**config.mk**
```make
export PLATFORM = asap7
export DESIGN_NAME = wdt_window
export DESIGN_NICKNAME = d
export VERILOG_FILES = /design/src/rtl/wdt_window.sv
export SDC_FILE = /design/constraint.sdc
export NUM_CORES = 1
export LEC_CHECK = 0
export ABC_AREA = 0
export BUFFER_PORTS_ARGS = -buffer_cell BUFx2_ASAP7_75t_R
export CAP_MARGIN = 5
export CORE_ASPECT_RATIO = 0.75
export CORE_UTILIZATION = 52
export CORNER = BC
export DETAILED_ROUTE_END_ITERATION = 10
export PLACE_DENSITY = 0.78
export SLEW_MARGIN = 20
export SYNTH_ARGS = -nofsm -noshare
export SYNTH_HDL_FRONTEND = slang
export SYNTH_SLANG_ARGS = --single-unit
```
**constraint.sdc**
```tcl
# times in ps, capacitances in fF
create_clock -name clock -period 210 [get_ports clock]
set_clock_uncertainty 20 [all_clocks]
set_input_delay 42 -clock clock [delete_from_list [all_inputs] [get_ports clock]]
set_output_delay 42 -clock clock [all_outputs]
set_load 0.5 [all_outputs]
```
**src/rtl/wdt_window.sv**
```systemverilog
// -----------------------------------------------------------------------------
// wdt_window -- parametrised windowed watchdog
//
// A down-counter watchdog with an early-kick window, a pre-timeout warning,
// a stretched reset request, fault-cause reporting and a saturating fault
// counter. wdt_reset is intended to drive the reset request input of the
// system reset controller.
//
// Build option:
//   WDT_WINDOW_EN  defined   : a kick while count > WIN_OPEN is an early-kick
//                              fault (fault_cause = 2'b10).
//                  undefined : every kick while running reloads the counter;
//                              WIN_OPEN is only range-checked.
//
// Parameters:
//   CNT_W        down-counter width (TIMEOUT must fit in CNT_W bits)
//   TIMEOUT      reload value; the counter runs TIMEOUT..0
//   WIN_OPEN     a kick is legal only when count <= WIN_OPEN
//   WARN_THRESH  warn is high while running with count <= WARN_THRESH
//   RST_PULSE    wdt_reset high time in cycles (1..255)
//
// Ports:
//   clock        system clock, all state changes on the rising edge
//   reset        asynchronous active-low reset
//   enable       level, 1 = watchdog armed
//   kick         service request, sampled every rising edge
//   wdt_reset    registered reset request, RST_PULSE cycles per fault
//   warn         registered pre-timeout warning
//   fault_cause  00 none, 01 timeout, 10 early kick (holds the last fault)
//   timeout_cnt  saturating count of faults (timeouts + early kicks)
//   count        current counter value
// -----------------------------------------------------------------------------
module wdt_window #(
    parameter int CNT_W       = 16,
    parameter int TIMEOUT     = 1000,
    parameter int WIN_OPEN    = 500,
    parameter int WARN_THRESH = 100,
    parameter int RST_PULSE   = 4
) (
    input  logic             clock,
    input  logic             reset,
    input  logic             enable,
    input  logic             kick,
    output logic             wdt_reset,
    output logic             warn,
    output logic [1:0]       fault_cause,
    output logic [7:0]       timeout_cnt,
    output logic [CNT_W-1:0] count
);

    // -------------------------------------------------------------------------
    // Elaboration-time parameter sanity checks
    // -------------------------------------------------------------------------
    generate
        if (CNT_W < 1 || CNT_W > 32) begin : g_bad_cnt_w
            $error("wdt_window: CNT_W must be in 1..32");
        end
        if (TIMEOUT < 1 || longint'(TIMEOUT) >= (64'd1 << CNT_W)) begin : g_bad_timeout
            $error("wdt_window: TIMEOUT must be >= 1 and < 2**CNT_W");
        end
        if (WIN_OPEN < 0 || WIN_OPEN > TIMEOUT) begin : g_bad_win_open
            $error("wdt_window: WIN_OPEN must be in 0..TIMEOUT");
        end
        if (WARN_THRESH < 0 || WARN_THRESH >= TIMEOUT) begin : g_bad_warn
            $error("wdt_window: WARN_THRESH must be in 0..TIMEOUT-1");
        end
        if (RST_PULSE < 1 || RST_PULSE > 255) begin : g_bad_pulse
            $error("wdt_window: RST_PULSE must be in 1..255");
        end
    endgenerate

    // -------------------------------------------------------------------------
    // Constants
    // -------------------------------------------------------------------------
    localparam logic [CNT_W-1:0] TIMEOUT_C = CNT_W'(TIMEOUT);
    localparam logic [CNT_W-1:0] WARN_C    = CNT_W'(WARN_THRESH);
    localparam logic [CNT_W-1:0] ONE_C     = CNT_W'(1);
    localparam logic [CNT_W-1:0] ZERO_C    = '0;

    // The pulse counter holds the number of HOLD edges still to come before
    // the release edge, so it is loaded with RST_PULSE-1 on fault entry.
    localparam logic [7:0] PULSE_LAST_C = 8'(RST_PULSE - 1);

    localparam logic [1:0] CAUSE_NONE    = 2'b00;
    localparam logic [1:0] CAUSE_TIMEOUT = 2'b01;
    localparam logic [1:0] CAUSE_EARLY   = 2'b10;

    typedef enum logic [1:0] {
        ST_IDLE = 2'd0,
        ST_RUN  = 2'd1,
        ST_HOLD = 2'd2
    } state_t;

    state_t     state_reg;
    logic [7:0] pulse_cnt_reg;

    // -------------------------------------------------------------------------
    // Kick classification
    // -------------------------------------------------------------------------
    logic early_kick;

`ifdef WDT_WINDOW_EN
    localparam logic [CNT_W-1:0] WIN_OPEN_C = CNT_W'(WIN_OPEN);
    // A kick while the counter is still above the window is a fault.
    assign early_kick = kick && (count > WIN_OPEN_C);
`else
    // Without the window every kick while running is a legal service.
    assign early_kick = 1'b0;
`endif

    // Fault counter increment that sticks at 255 instead of wrapping.
    logic [7:0] timeout_cnt_sat;
    assign timeout_cnt_sat = (timeout_cnt == 8'hFF) ? 8'hFF : (timeout_cnt + 8'd1);

    // Value the counter takes on a plain decrement; only used when count != 0.
    logic [CNT_W-1:0] count_dec;
    assign count_dec = count - ONE_C;

    // -------------------------------------------------------------------------
    // Watchdog state machine; every output is a register written here
    // -------------------------------------------------------------------------
    always_ff @(posedge clock or negedge reset) begin
        if (!reset) begin
            state_reg     <= ST_IDLE;
            count         <= TIMEOUT_C;
            wdt_reset     <= 1'b0;
            warn          <= 1'b0;
            fault_cause   <= CAUSE_NONE;
            timeout_cnt   <= 8'd0;
            pulse_cnt_reg <= 8'd0;
        end else begin
            case (state_reg)
                ST_IDLE: begin
                    // Counter parked at the reload value; kicks have no effect.
                    // Arming does not consume a count on the arming edge.
                    count     <= TIMEOUT_C;
                    warn      <= 1'b0;
                    wdt_reset <= 1'b0;
                    if (enable) begin
                        state_reg <= ST_RUN;
                    end
                end

                ST_RUN: begin
                    if (!enable) begin
                        state_reg <= ST_IDLE;
                        count     <= TIMEOUT_C;
                        warn      <= 1'b0;
                    end else if (early_kick) begin
                        state_reg     <= ST_HOLD;
                        count         <= TIMEOUT_C;
                        warn          <= 1'b0;
                        wdt_reset     <= 1'b1;
                        fault_cause   <= CAUSE_EARLY;
                        timeout_cnt   <= timeout_cnt_sat;
                        pulse_cnt_reg <= PULSE_LAST_C;
                    end else if (kick) begin
                        // Legal service, including a kick on the terminal count.
                        count <= TIMEOUT_C;
                        warn  <= 1'b0;
                    end else if (count == ZERO_C) begin
                        state_reg     <= ST_HOLD;
                        count         <= TIMEOUT_C;
                        warn          <= 1'b0;
                        wdt_reset     <= 1'b1;
                        fault_cause   <= CAUSE_TIMEOUT;
                        timeout_cnt   <= timeout_cnt_sat;
                        pulse_cnt_reg <= PULSE_LAST_C;
                    end else begin
                        // warn follows the value the counter is about to take.
                        count <= count_dec;
                        warn  <= (count_dec <= WARN_C);
                    end
                end

                ST_HOLD: begin
                    // The pulse always runs to completion: enable is only
                    // looked at on the release edge and kick is ignored.
                    count <= TIMEOUT_C;
                    warn  <= 1'b0;
                    if (pulse_cnt_reg == 8'd0) begin
                        wdt_reset <= 1'b0;
                        state_reg <= enable ? ST_RUN : ST_IDLE;
                    end else begin
                        pulse_cnt_reg <= pulse_cnt_reg - 8'd1;
                    end
                end

                default: begin
                    state_reg <= ST_IDLE;
                    count     <= TIMEOUT_C;
                    warn      <= 1'b0;
                    wdt_reset <= 1'b0;
                end
            endcase
        end
    end

endmodule

```
==> run metrics, run 1 <==
CTS tree done; DP Worst Slack around 6.2 ps; Worst IR Drop VDD around 4300 uV; Max Clk Rate ~4800 MHz; peak per-stage delay on the critical path 48 ps; CTS buffer count 5; # Post-CTS Setup Buffers 0; Final GP Congestion roughly 0.54; Hold Crit Class input pin to async pin; final net count 316; Non-Filler Instances between 300 and 400; Area Growth Syn to Fin 31.54%; Post-Route WL roughly 540 um; number of buffers added on ports 30; Post-synth ARST share 1.000; GRT Util Overall 0.07862; Yosys top cell by area DFFASRHQNx1; Setup CP Type register to register; unrepaired setup endpoints after global routing true; die span in x roughly 11 um; worst path cell trace AND5x2 -> NAND2x1 -> OR4x1 -> BUFx6f -> OR3x1 -> NAND2x1; buffer depth of the longest clock path 2; post-route antenna net violation count 0; maxcap violations 0; H-tree lvl count 2; Setup crit end timeout_cnt[7]; die height approximately 8.5 um; Critical Path Start count[2]; count of final setup violators 0; Reg area 14.03 sq um; Main synth FF type DFFASRHQNx1; Placed Area 37.82 sq um; # placed instances between 300 and 400; Tightest Pin Transition 90.26 ps; max reg flops 16; CP Max Fanout 6; dpl hpwl 419.8 um; Setup crit end kind register; cells on worst reg2reg path 6; CTS-repair resized insts 0; DIE AREA 90.69 sq um; vias per cell roughly 6; Routed wire per std cell between 1 and 1.5 um; # rows 23; via count approximately 2200; global-route wire length before repair 905 um; # clock sinks 37; clock slew at reported path FFs about 24 ps; core area 53.65 sq um; final worst slack 2.422 ps; Netlist cell types 27; initial core utilization 0.5462; footprint of the multi-input gates ~13 sq um; period utilization 0.9885; Pleak between 20 and 25 nW; grt ovf 0; DRC errors left 0; worst reg2reg endpoint timeout_cnt[7]; Worst Path Required between 200 and 250 ps; Power per Cell Area about 9400 nW/um^2; Mapped Cells around 200; Critical Path AT ~210 ps; fill count 300; FF+latch count, synth 37; Slew HR 0.7179; DR iter-0 viols 64; Synth warnings 1; fin util 0.7185; Max Slew Vio Count 0; n_diodes 0; number of global-route vias before repair 2106; Final Hold Fails 0; clk root buf BUFx2; largest net degree at the start of global routing 25; r2r startpoint count[2]; synthesized area ~30 sq um; slowest library cell on the worst path DFFASRHQNx1; run status completed; first-pass iteration count of the detailed router 2; area fraction of the dominant cell type after synthesis 0.4786; synth top area cells DFFASRHQNx1 48%, XNOR2x2 6.0%, INVx1 5.4%; Syn Area/Cell about 0.14 sq um; share of layout cells above drive strength 1 0.3962; worst-skew pair later-pin latency around 38 ps; register area share after synthesis 0.4786; Final Cell Area a little under 40 sq um; CP Launch Type register; Register-to-Register Setup Slack 2 ps; IO Pins 32; most used cell, CP NAND2x1; Period minus WS final 207.6 ps
[through the flow]
stage	setup TNS [ps]	total power [W]	hold WS, ps
finish	0	0.0003630	3.884
global route	-1.828	0.0003752	3.382
CTS	0	0.0003644	4.722
detailed placement	0	0.0002339	17.41
global placement	0	0.0002335	16.98
floorplan	-35.87	0.0002154	-3.792
[routing by layer]
| metal | vias up | routed length (um) | track usage |
|---|---|---|---|
| M6 | 0 | 0 | 0 |
| M3 | 128 | 247 | 0.1502 |
| M2 | 1202 | 210 | 0.1777 |
| M1 | 854 | - | - |
| M4 | 22 | 61 | 0.03081 |
| M7 | - | 0 | 0 |
| M5 | 0 | 18 | 0.02791 |
[cells in the mapped netlist (2+ instances only)]
cell          n
OA21x2       13
OR2x2         3
NOR2x1        4
OR3x1         7
XNOR2x2      11
INVx1        36
AOI211x1      3
OAI21x1       3
AND5x1        3
AND4x1        8
AND3x1       16
DFFASRHQNx1  37
OR4x1         5
OR3x2         2
OA211x2       2
BUFx2         4
NAND2x1      17
AOI21x1       5
AO21x1       10
AND2x2        7
[worst max-delay path: cells and delay by family, from the launching register on]
family	cells	cell delay, ps
simple gates	5	108
buf+inv	1	17
flops	1	48
[kinds of logic (layout without fill, tap and decap cells)]
logic type / Yosys count / in the layout / share of synthesized area
and+or+nand+nor: 75 / 75 / 0.2448
xor gates and xnor gates: 11 / 11 / 0.06020
buffers and inverters: 41 / 115 / 0.07264
DFF: 37 / 37 / 0.4786
AOI/OAI and AO/OA: 37 / 37 / 0.1408
other: 2 / 38 / 0.002985
[cell usage in the layout (no fill, tap or decap), types with 2 or more instances in the layout]
cell,n
BUFx2,40
DFFASRHQNx1,37
TIEHIx1,37
BUFx3,37
INVx1,34
NAND2x1,17
AND3x1,16
OA21x2,13
XNOR2x2,11
AO21x1,10
AND4x1,8
OR3x1,7
AND2x2,6
OR4x1,5
AOI21x1,5
NOR2x1,4
AND5x2,3
AOI211x1,3
OAI21x1,3
OR2x2,3
INVx2,2
OA211x2,2
OR3x2,2
BUFx6f,2
[power by group]
group	internal (W)	switching [W]
Combinational	0.0000194	0.0000263
Sequential	0.000180	0.00000307
Clock	0.0000502	0.0000842
Total	0.000249	0.000114
[how the worst min path moves through the flow]
| stage | startpoint | endpoint | slack (ps) | depth (start not counted) |
|---|---|---|---|---|
| finish | reset | state_reg[0] | 4 | 2 |
| global placement | pulse_cnt_reg[7] | pulse_cnt_reg[7] | 17 | 1 |
| detailed placement | pulse_cnt_reg[7] | pulse_cnt_reg[7] | 17 | 1 |
| CTS | reset | state_reg[0] | 5 | 2 |
| global route | enable | state_reg[0] | 3 | 3 |
| floorplan | reset | count[3] | -4 | 0 |
[final cells by class]
cell class                 count  share of cell area
clock buffer                   8             0.01513
tap                           46             0.03480
tie                           38             0.04312
sequential                    37              0.3638
timing repair buffer          71              0.1520
multi-input combinational    123              0.3495
inverter                      36             0.04160
[repair_timing]
item,4_1_cts,5_1_grt
hold buffers,1,0
hold endpoints to repair,17,0
endpoints found under the setup margin,0,2
No activity file was read; power rests on OpenSTA's default activity.
==> inputs of run 2 (changes only) <==
--- a/config.mk
+++ b/config.mk
@@ -9,6 +9,7 @@
 export BUFFER_PORTS_ARGS = -buffer_cell BUFx2_ASAP7_75t_R
 export CAP_MARGIN = 5
 export CORE_ASPECT_RATIO = 0.75
+export CORE_MARGIN = 2
 export CORE_UTILIZATION = 52
 export CORNER = BC
 export DETAILED_ROUTE_END_ITERATION = 10
==> constraint.sdc (replaced) <==
# times in ps, capacitances in fF
create_clock -name clock -period 210 [get_ports clock]
set_clock_uncertainty 20 [all_clocks]
set_input_delay 42 -clock clock [delete_from_list [all_inputs] [get_ports clock]]
set_output_delay 42 -clock clock [all_outputs]
set_load 1 [all_outputs]
==> run metrics, run 2 (synthesis results as in run 1) <==
Non-Filler Instances 362 (was 359); DIE AREA 133.0 sq um (was 90.69 sq um); # clock sinks 37 (unchanged); clk root buf BUFx2 (unchanged); Power per Cell Area 9538 nW/um^2 (was 9417 nW/um^2); Area Growth Syn to Fin 32.98% (was 31.54%); clock slew at reported path FFs 24 ps (about the same); Period minus WS final 206.6 ps (was 207.6 ps); Worst Path Required 216 ps (was 215 ps); period utilization 0.9837 (was 0.9885); M4 wire length 52 um (was 61 um); worst path cell trace AND5x2 -> NAND2x1 -> OR4x1 -> BUFx6f -> OR3x1 -> NAND2x1 (unchanged); Hold Crit Class input pin to register (was input pin to async pin); share of layout cells above drive strength 1 0.4019 (was 0.3962); # placed instances 348 (was 349); most frequent cells in the layout 39 x BUFx2, 39 x BUFx3, 37 x DFFASRHQNx1, 37 x TIEHIx1, 34 x INVx1 (was 40 x BUFx2, 37 x DFFASRHQNx1, 37 x TIEHIx1, 37 x BUFx3, 34 x INVx1); Crit path buffers/inverters 1 (unchanged); Max Clk Rate 4841 MHz (was 4817 MHz); fin util 0.7309 (was 0.7185); wire length on M3 286 um (was 247 um); Slew HR 0.7646 (was 0.7179); CTS tree done (unchanged); grt ovf 0 (unchanged); count of final setup violators 0 (unchanged); r2r startpoint count[2] (unchanged); worst hold start enable; Post-Route WL 588 um (was 538 um); number of buffers added on ports 30 (unchanged); DRC errors left 0 (unchanged); dpl hpwl 468.2 um (was 419.8 um); unrepaired setup endpoints after global routing true (unchanged); Comb pwr share 0.125 (was 0.126); IO Pins 32 (unchanged); Tightest Pin Transition 75.31 ps (was 90.26 ps); Max Slew Vio Count 0 (unchanged); global-route wire length before repair 963 um (was 905 um); critical path's top delay family simple AND/OR/NAND/NOR gates (unchanged); Critical Path Start count[2] (unchanged); peak per-stage delay on the critical path 47 ps (was 48 ps); first-pass iteration count of the detailed router 4 (was 2); worst-skew pair later-pin latency 39 ps (was 38 ps); run status completed (unchanged); maxcap violations 0 (unchanged); CTS buffer count 5 (unchanged); largest net degree at the start of global routing 21 (was 25); Routed M2 length 229 um (was 210 um); number of global-route vias before repair 2046 (was 2106); max reg flops 16 (unchanged); final net count 320 (was 316); Pleak 23.46 nW (was 22.92 nW); DR iter-0 viols 102 (was 64); die span in x 12.67 um (was 10.67 um); Critical Path AT 213 ps (about the same); internal power 0.0002588 W (was 0.0002494 W); CP Max Fanout 12 (was 6); GRT Util Overall 0.05500 (was 0.07862); Worst IR Drop VDD 3819 uV (was 4266 uV); most used cell, CP NAND2x1 (unchanged); NetSw 0.0001129 W (was 0.0001136 W); die height 10.50 um (was 8.501 um); core area 53.32 sq um (was 53.65 sq um); Final Hold Fails 0 (unchanged); initial core utilization 0.5496 (was 0.5462); Final GP Congestion 0.5817 (was 0.5399); vias per cell 5.986 (was 6.145); CP Launch Type register (unchanged); clock network power share 0.382 (was 0.370); n_diodes 0 (unchanged); Setup crit end kind register (unchanged); CTS-repair resized insts 0 (unchanged); H-tree lvl count 2 (unchanged); via count 2167 (was 2206); # rows 23 (unchanged); switch share 0.3038 (was 0.3128); post-route antenna net violation count 0 (unchanged); Overall Power 0.0003717 W (was 0.0003630 W); Setup CP Type register to register (unchanged); buffer depth of the longest clock path 2 (unchanged); slowest library cell on the worst path DFFASRHQNx1 (unchanged); Routed wire per std cell 1.624 um (was 1.499 um); sequential share of power 0.493 (was 0.504)
[run 2: changes by cell type in the layout (fill, tap and decap cells not counted), sizes merged]
cell	delta
BUF	+3
[run 2: worst register-to-register path, delay by kind of cell, from the launching register on]
| kind | cells | stage delay [ps] |
|---|---|---|
| buffers and inverters | 1 | 18 |
| flip-flops | 1 | 47 |
| AND/OR/NAND/NOR | 5 | 109 |
[run 2: power by group through the flow]
stage                     combinational, W  sequential [W]  clock, W
after global placement           0.0000446        0.000189         0
after global routing             0.0000491        0.000183  0.000150
final                            0.0000464        0.000183  0.000142
after floorplan                  0.0000264        0.000190         0
after CTS                        0.0000459        0.000183  0.000142
after detailed placement         0.0000450        0.000189         0
[run 2: final timing paths]
path / end / slack [ps] / cells past startpoint
worst max-delay path: timeout_cnt[7] / 3 / 6
worst min-delay path: state_reg[0] / 7 / 3
worst max register to register: timeout_cnt[7] / 3 / 6
worst min register to register: pulse_cnt_reg[7] / 16 / 1
max in group asynchronous: warn / 105 / 4
min in group asynchronous: pulse_cnt_reg[0] / 10 / 3
[run 2: area by class of cell]
cell class	instances	area (sq um)
Tap cell	46	1.341
Sequential cell	37	14.03
Timing Repair Buffer	75	6.255
Multi-Input combinational cell	123	13.47
Tie cell	38	1.662
Clock buffer	7	0.6124
Fill cell	290	14.35
Inverter	36	1.604
[run 2: routing by layer]
layer | up-vias | share of wire | global-route usage
M5 | 0 | 0.031 | 0.01787
M6 | 0 | 0 | 0
M2 | 1177 | 0.39 | 0.1200
M3 | 106 | 0.49 | 0.1108
M1 | 861 | - | -
M4 | 23 | 0.088 | 0.01856
M7 | - | 0 | 0
[run 2: through the flow]
step	hold slack, ps	setup TNS [ps]	setup WS [ps]	area [sq um]
finish	6.670	0	3.416	38.97
global route	5.122	-2.581	-1.558	38.97
CTS	0.07892	0	1.382	38.55
detailed placement	16.42	0	3.891	37.79
global placement	17.40	0	5.630	37.79
floorplan	-3.792	-35.88	-10.35	31.41
[run 2: repair_timing]
item | in CTS | in global routing
hold buffers | 2 | 1
setup buffers | 0 | 4
hold endpoints to repair | 14 | 2
setup endpoints to repair | 0 | 4
==> inputs of run 3 (changes only) <==
--- a/config.mk
+++ b/config.mk
@@ -12,8 +12,9 @@
 export CORE_MARGIN = 2
 export CORE_UTILIZATION = 52
 export CORNER = BC
+export CTS_BUF_LIST = BUFx4_ASAP7_75t_R BUFx8_ASAP7_75t_R BUFx16f_ASAP7_75t_R
 export DETAILED_ROUTE_END_ITERATION = 10
-export PLACE_DENSITY = 0.78
+export PLACE_DENSITY = 0.75
 export SLEW_MARGIN = 20
 export SYNTH_ARGS = -nofsm -noshare
 export SYNTH_HDL_FRONTEND = slang
==> run metrics, run 3 (synthesis results as in run 1) <==
Area Growth Syn to Fin 30.99% (was 32.98%); internal power 0.0002583 W (was 0.0002588 W); core area 53.32 sq um (unchanged); global-route wire length before repair 934 um (was 963 um); # clock sinks 37 (unchanged); first-pass iteration count of the detailed router 2 (was 4); run status completed (unchanged); clk root buf BUFx4 (was BUFx2); Routed M2 length 224 um (was 229 um); Setup CP Type register to register (unchanged); Final GP Congestion 0.5686 (was 0.5817); CTS tree done (unchanged); Worst IR Drop VDD 4160 uV (was 3819 uV); top layer in use M5 (unchanged); Placed Area 37.67 sq um (was 37.79 sq um); Power per Cell Area 9644 nW/um^2 (was 9538 nW/um^2); Hold Crit Class input pin to async pin (was input pin to register); switch share 0.3023 (was 0.3038); die height 10.50 um (unchanged); initial core utilization 0.5496 (unchanged); DRC errors left 0 (unchanged); clock network power share 0.381 (was 0.382); Tightest Pin Transition 106.5 ps (was 75.31 ps); number of global-route vias before repair 2012 (was 2046); Worst Path Required 228 ps (was 216 ps); sequential share of power 0.497 (was 0.493); final net count 315 (was 320); Setup crit end kind register (unchanged); vias per cell 6.188 (was 5.986); CTS buffer count 5 (unchanged); # rows 23 (unchanged); unrepaired setup endpoints after global routing false (was true); fill count 293 (was 290); share of layout cells above drive strength 1 0.3903 (was 0.4019); IO Pins 32 (unchanged); most frequent cells in the layout 37 x DFFASRHQNx1, 37 x TIEHIx1, 37 x BUFx3 (was 39 x BUFx2, 39 x BUFx3, 37 x DFFASRHQNx1, 37 x TIEHIx1, 34 x INVx1); M4 wire length 47 um (was 52 um); maxcap violations 0 (unchanged); CTS-repair resized insts 0 (unchanged); Routed wire per std cell 1.596 um (was 1.624 um); grt ovf 0 (unchanged); Critical Path AT 221 ps (was 213 ps); buffer depth of the longest clock path 2 (unchanged); fin util 0.7200 (was 0.7309); number of buffers added on ports 30 (unchanged); Max Clk Rate 4918 MHz (was 4841 MHz); period utilization 0.9682 (was 0.9837); H-tree lvl count 2 (unchanged); r2r startpoint count[3] (was count[2]); Critical Path Start count[3] (was count[2]); Slew HR 0.6673 (was 0.7646); Period minus WS final 203.3 ps (was 206.6 ps); CP Launch Type register (unchanged); n_diodes 0 (unchanged); via count 2203 (was 2167); count of final setup violators 0 (unchanged); DIE AREA 133.0 sq um (unchanged); GRT Util Overall 0.05319 (was 0.05500); max reg flops 16 (unchanged); die span in x 12.67 um (unchanged); Final Cell Area 38.39 sq um (was 38.97 sq um); Max Slew Vio Count 0 (unchanged); Post-Route WL 568 um (was 588 um); clock slew at reported path FFs 16 ps (was 24 ps); CP Max Fanout 10 (was 12); dpl hpwl 453.3 um (was 468.2 um); Pleak 22.86 nW (was 23.46 nW); NetSw 0.0001119 W (was 0.0001129 W); post-route antenna net violation count 0 (unchanged); wire length on M3 278 um (was 286 um); worst-skew pair later-pin latency 41 ps (was 39 ps); largest net degree at the start of global routing 29 (was 21); Comb pwr share 0.122 (was 0.125); Final Hold Fails 0 (unchanged); DR iter-0 viols 30 (was 102)
==> run 3: cell count changes in the layout (fill, tap and decap cells not counted) <==
cell / change
BUFx2: -7
BUFx3: -2
BUFx4: +5
BUFx6f: -2
BUFx8: -1
INVx2: +1
==> run 3: final timing paths <==
check                                    to  slack, ps  cells past startpoint
setup / recovery             timeout_cnt[2]          7                      6
hold / removal             pulse_cnt_reg[1]          2                      2
setup reg to reg             timeout_cnt[2]          7                      6
hold reg to reg            pulse_cnt_reg[7]         17                      1
max in group asynchronous         count[12]        102                      3
min in group clock             state_reg[0]          5                      3
==> run 3: routing by layer <==
metal,vias to the layer above,global-route usage
M7,-,0
M6,0,0
M1,850,-
M3,119,0.1060
M2,1213,0.1185
M5,0,0.01602
M4,21,0.01797
==> run 3: per-stage QoR <==
| stage | total power [W] | TNS [ps] | instances | setup WS (ps) | hold WS (ps) |
|---|---|---|---|---|---|
| floorplan | 0.0002160 | -35.88 | 239 | -10.35 | -3.792 |
| global placement | 0.0002327 | 0 | 348 | 6.764 | 16.86 |
| detailed placement | 0.0002332 | 0 | 348 | 6.080 | 17.09 |
| CTS | 0.0003709 | 0 | 356 | 6.647 | 4.769 |
| global route | 0.0003811 | 0 | 356 | 0.6750 | 3.457 |
| finish | 0.0003702 | 0 | 356 | 6.682 | 2.075 |
==> run 3: worst max-delay path: stages, from the launching register on <==
cell         delay (ps)
DFFASRHQNx1          46
AND5x2               34
NAND2x1               8
OR4x1                29
BUFx3                22
OR4x1                25
OA21x2               13
==> run 3: power by group through the flow <==
stage / logic, W / registers (W) / clock network, W
4_1_cts: 0.0000451 / 0.000184 / 0.000142
2_1_floorplan: 0.0000264 / 0.000190 / 0
3_5_place_dp: 0.0000442 / 0.000189 / 0
3_3_place_gp: 0.0000438 / 0.000189 / 0
6_report: 0.0000452 / 0.000184 / 0.000141
5_1_grt: 0.0000478 / 0.000184 / 0.000149
==> run 3: cell type report <==
class	instances	area, sq um	area share
clock inverters	1	0.05832	0.001519
tie cells	38	1.662	0.04330
clock buffers	5	0.5103	0.01329
well taps	46	1.341	0.03494
multi-input cells	123	13.47	0.3509
flip-flops and latches	37	14.03	0.3654
repair buffers	70	5.715	0.1489
inverters	36	1.604	0.04178
==> run 3: repair_timing <==
| item | CTS | global route |
|---|---|---|
| hold buffers | 2 | 0 |
| endpoints found under the hold margin | 18 | 0 |
| setup buffers | 0 | 0 |
| setup endpoints to repair | 0 | 0 |
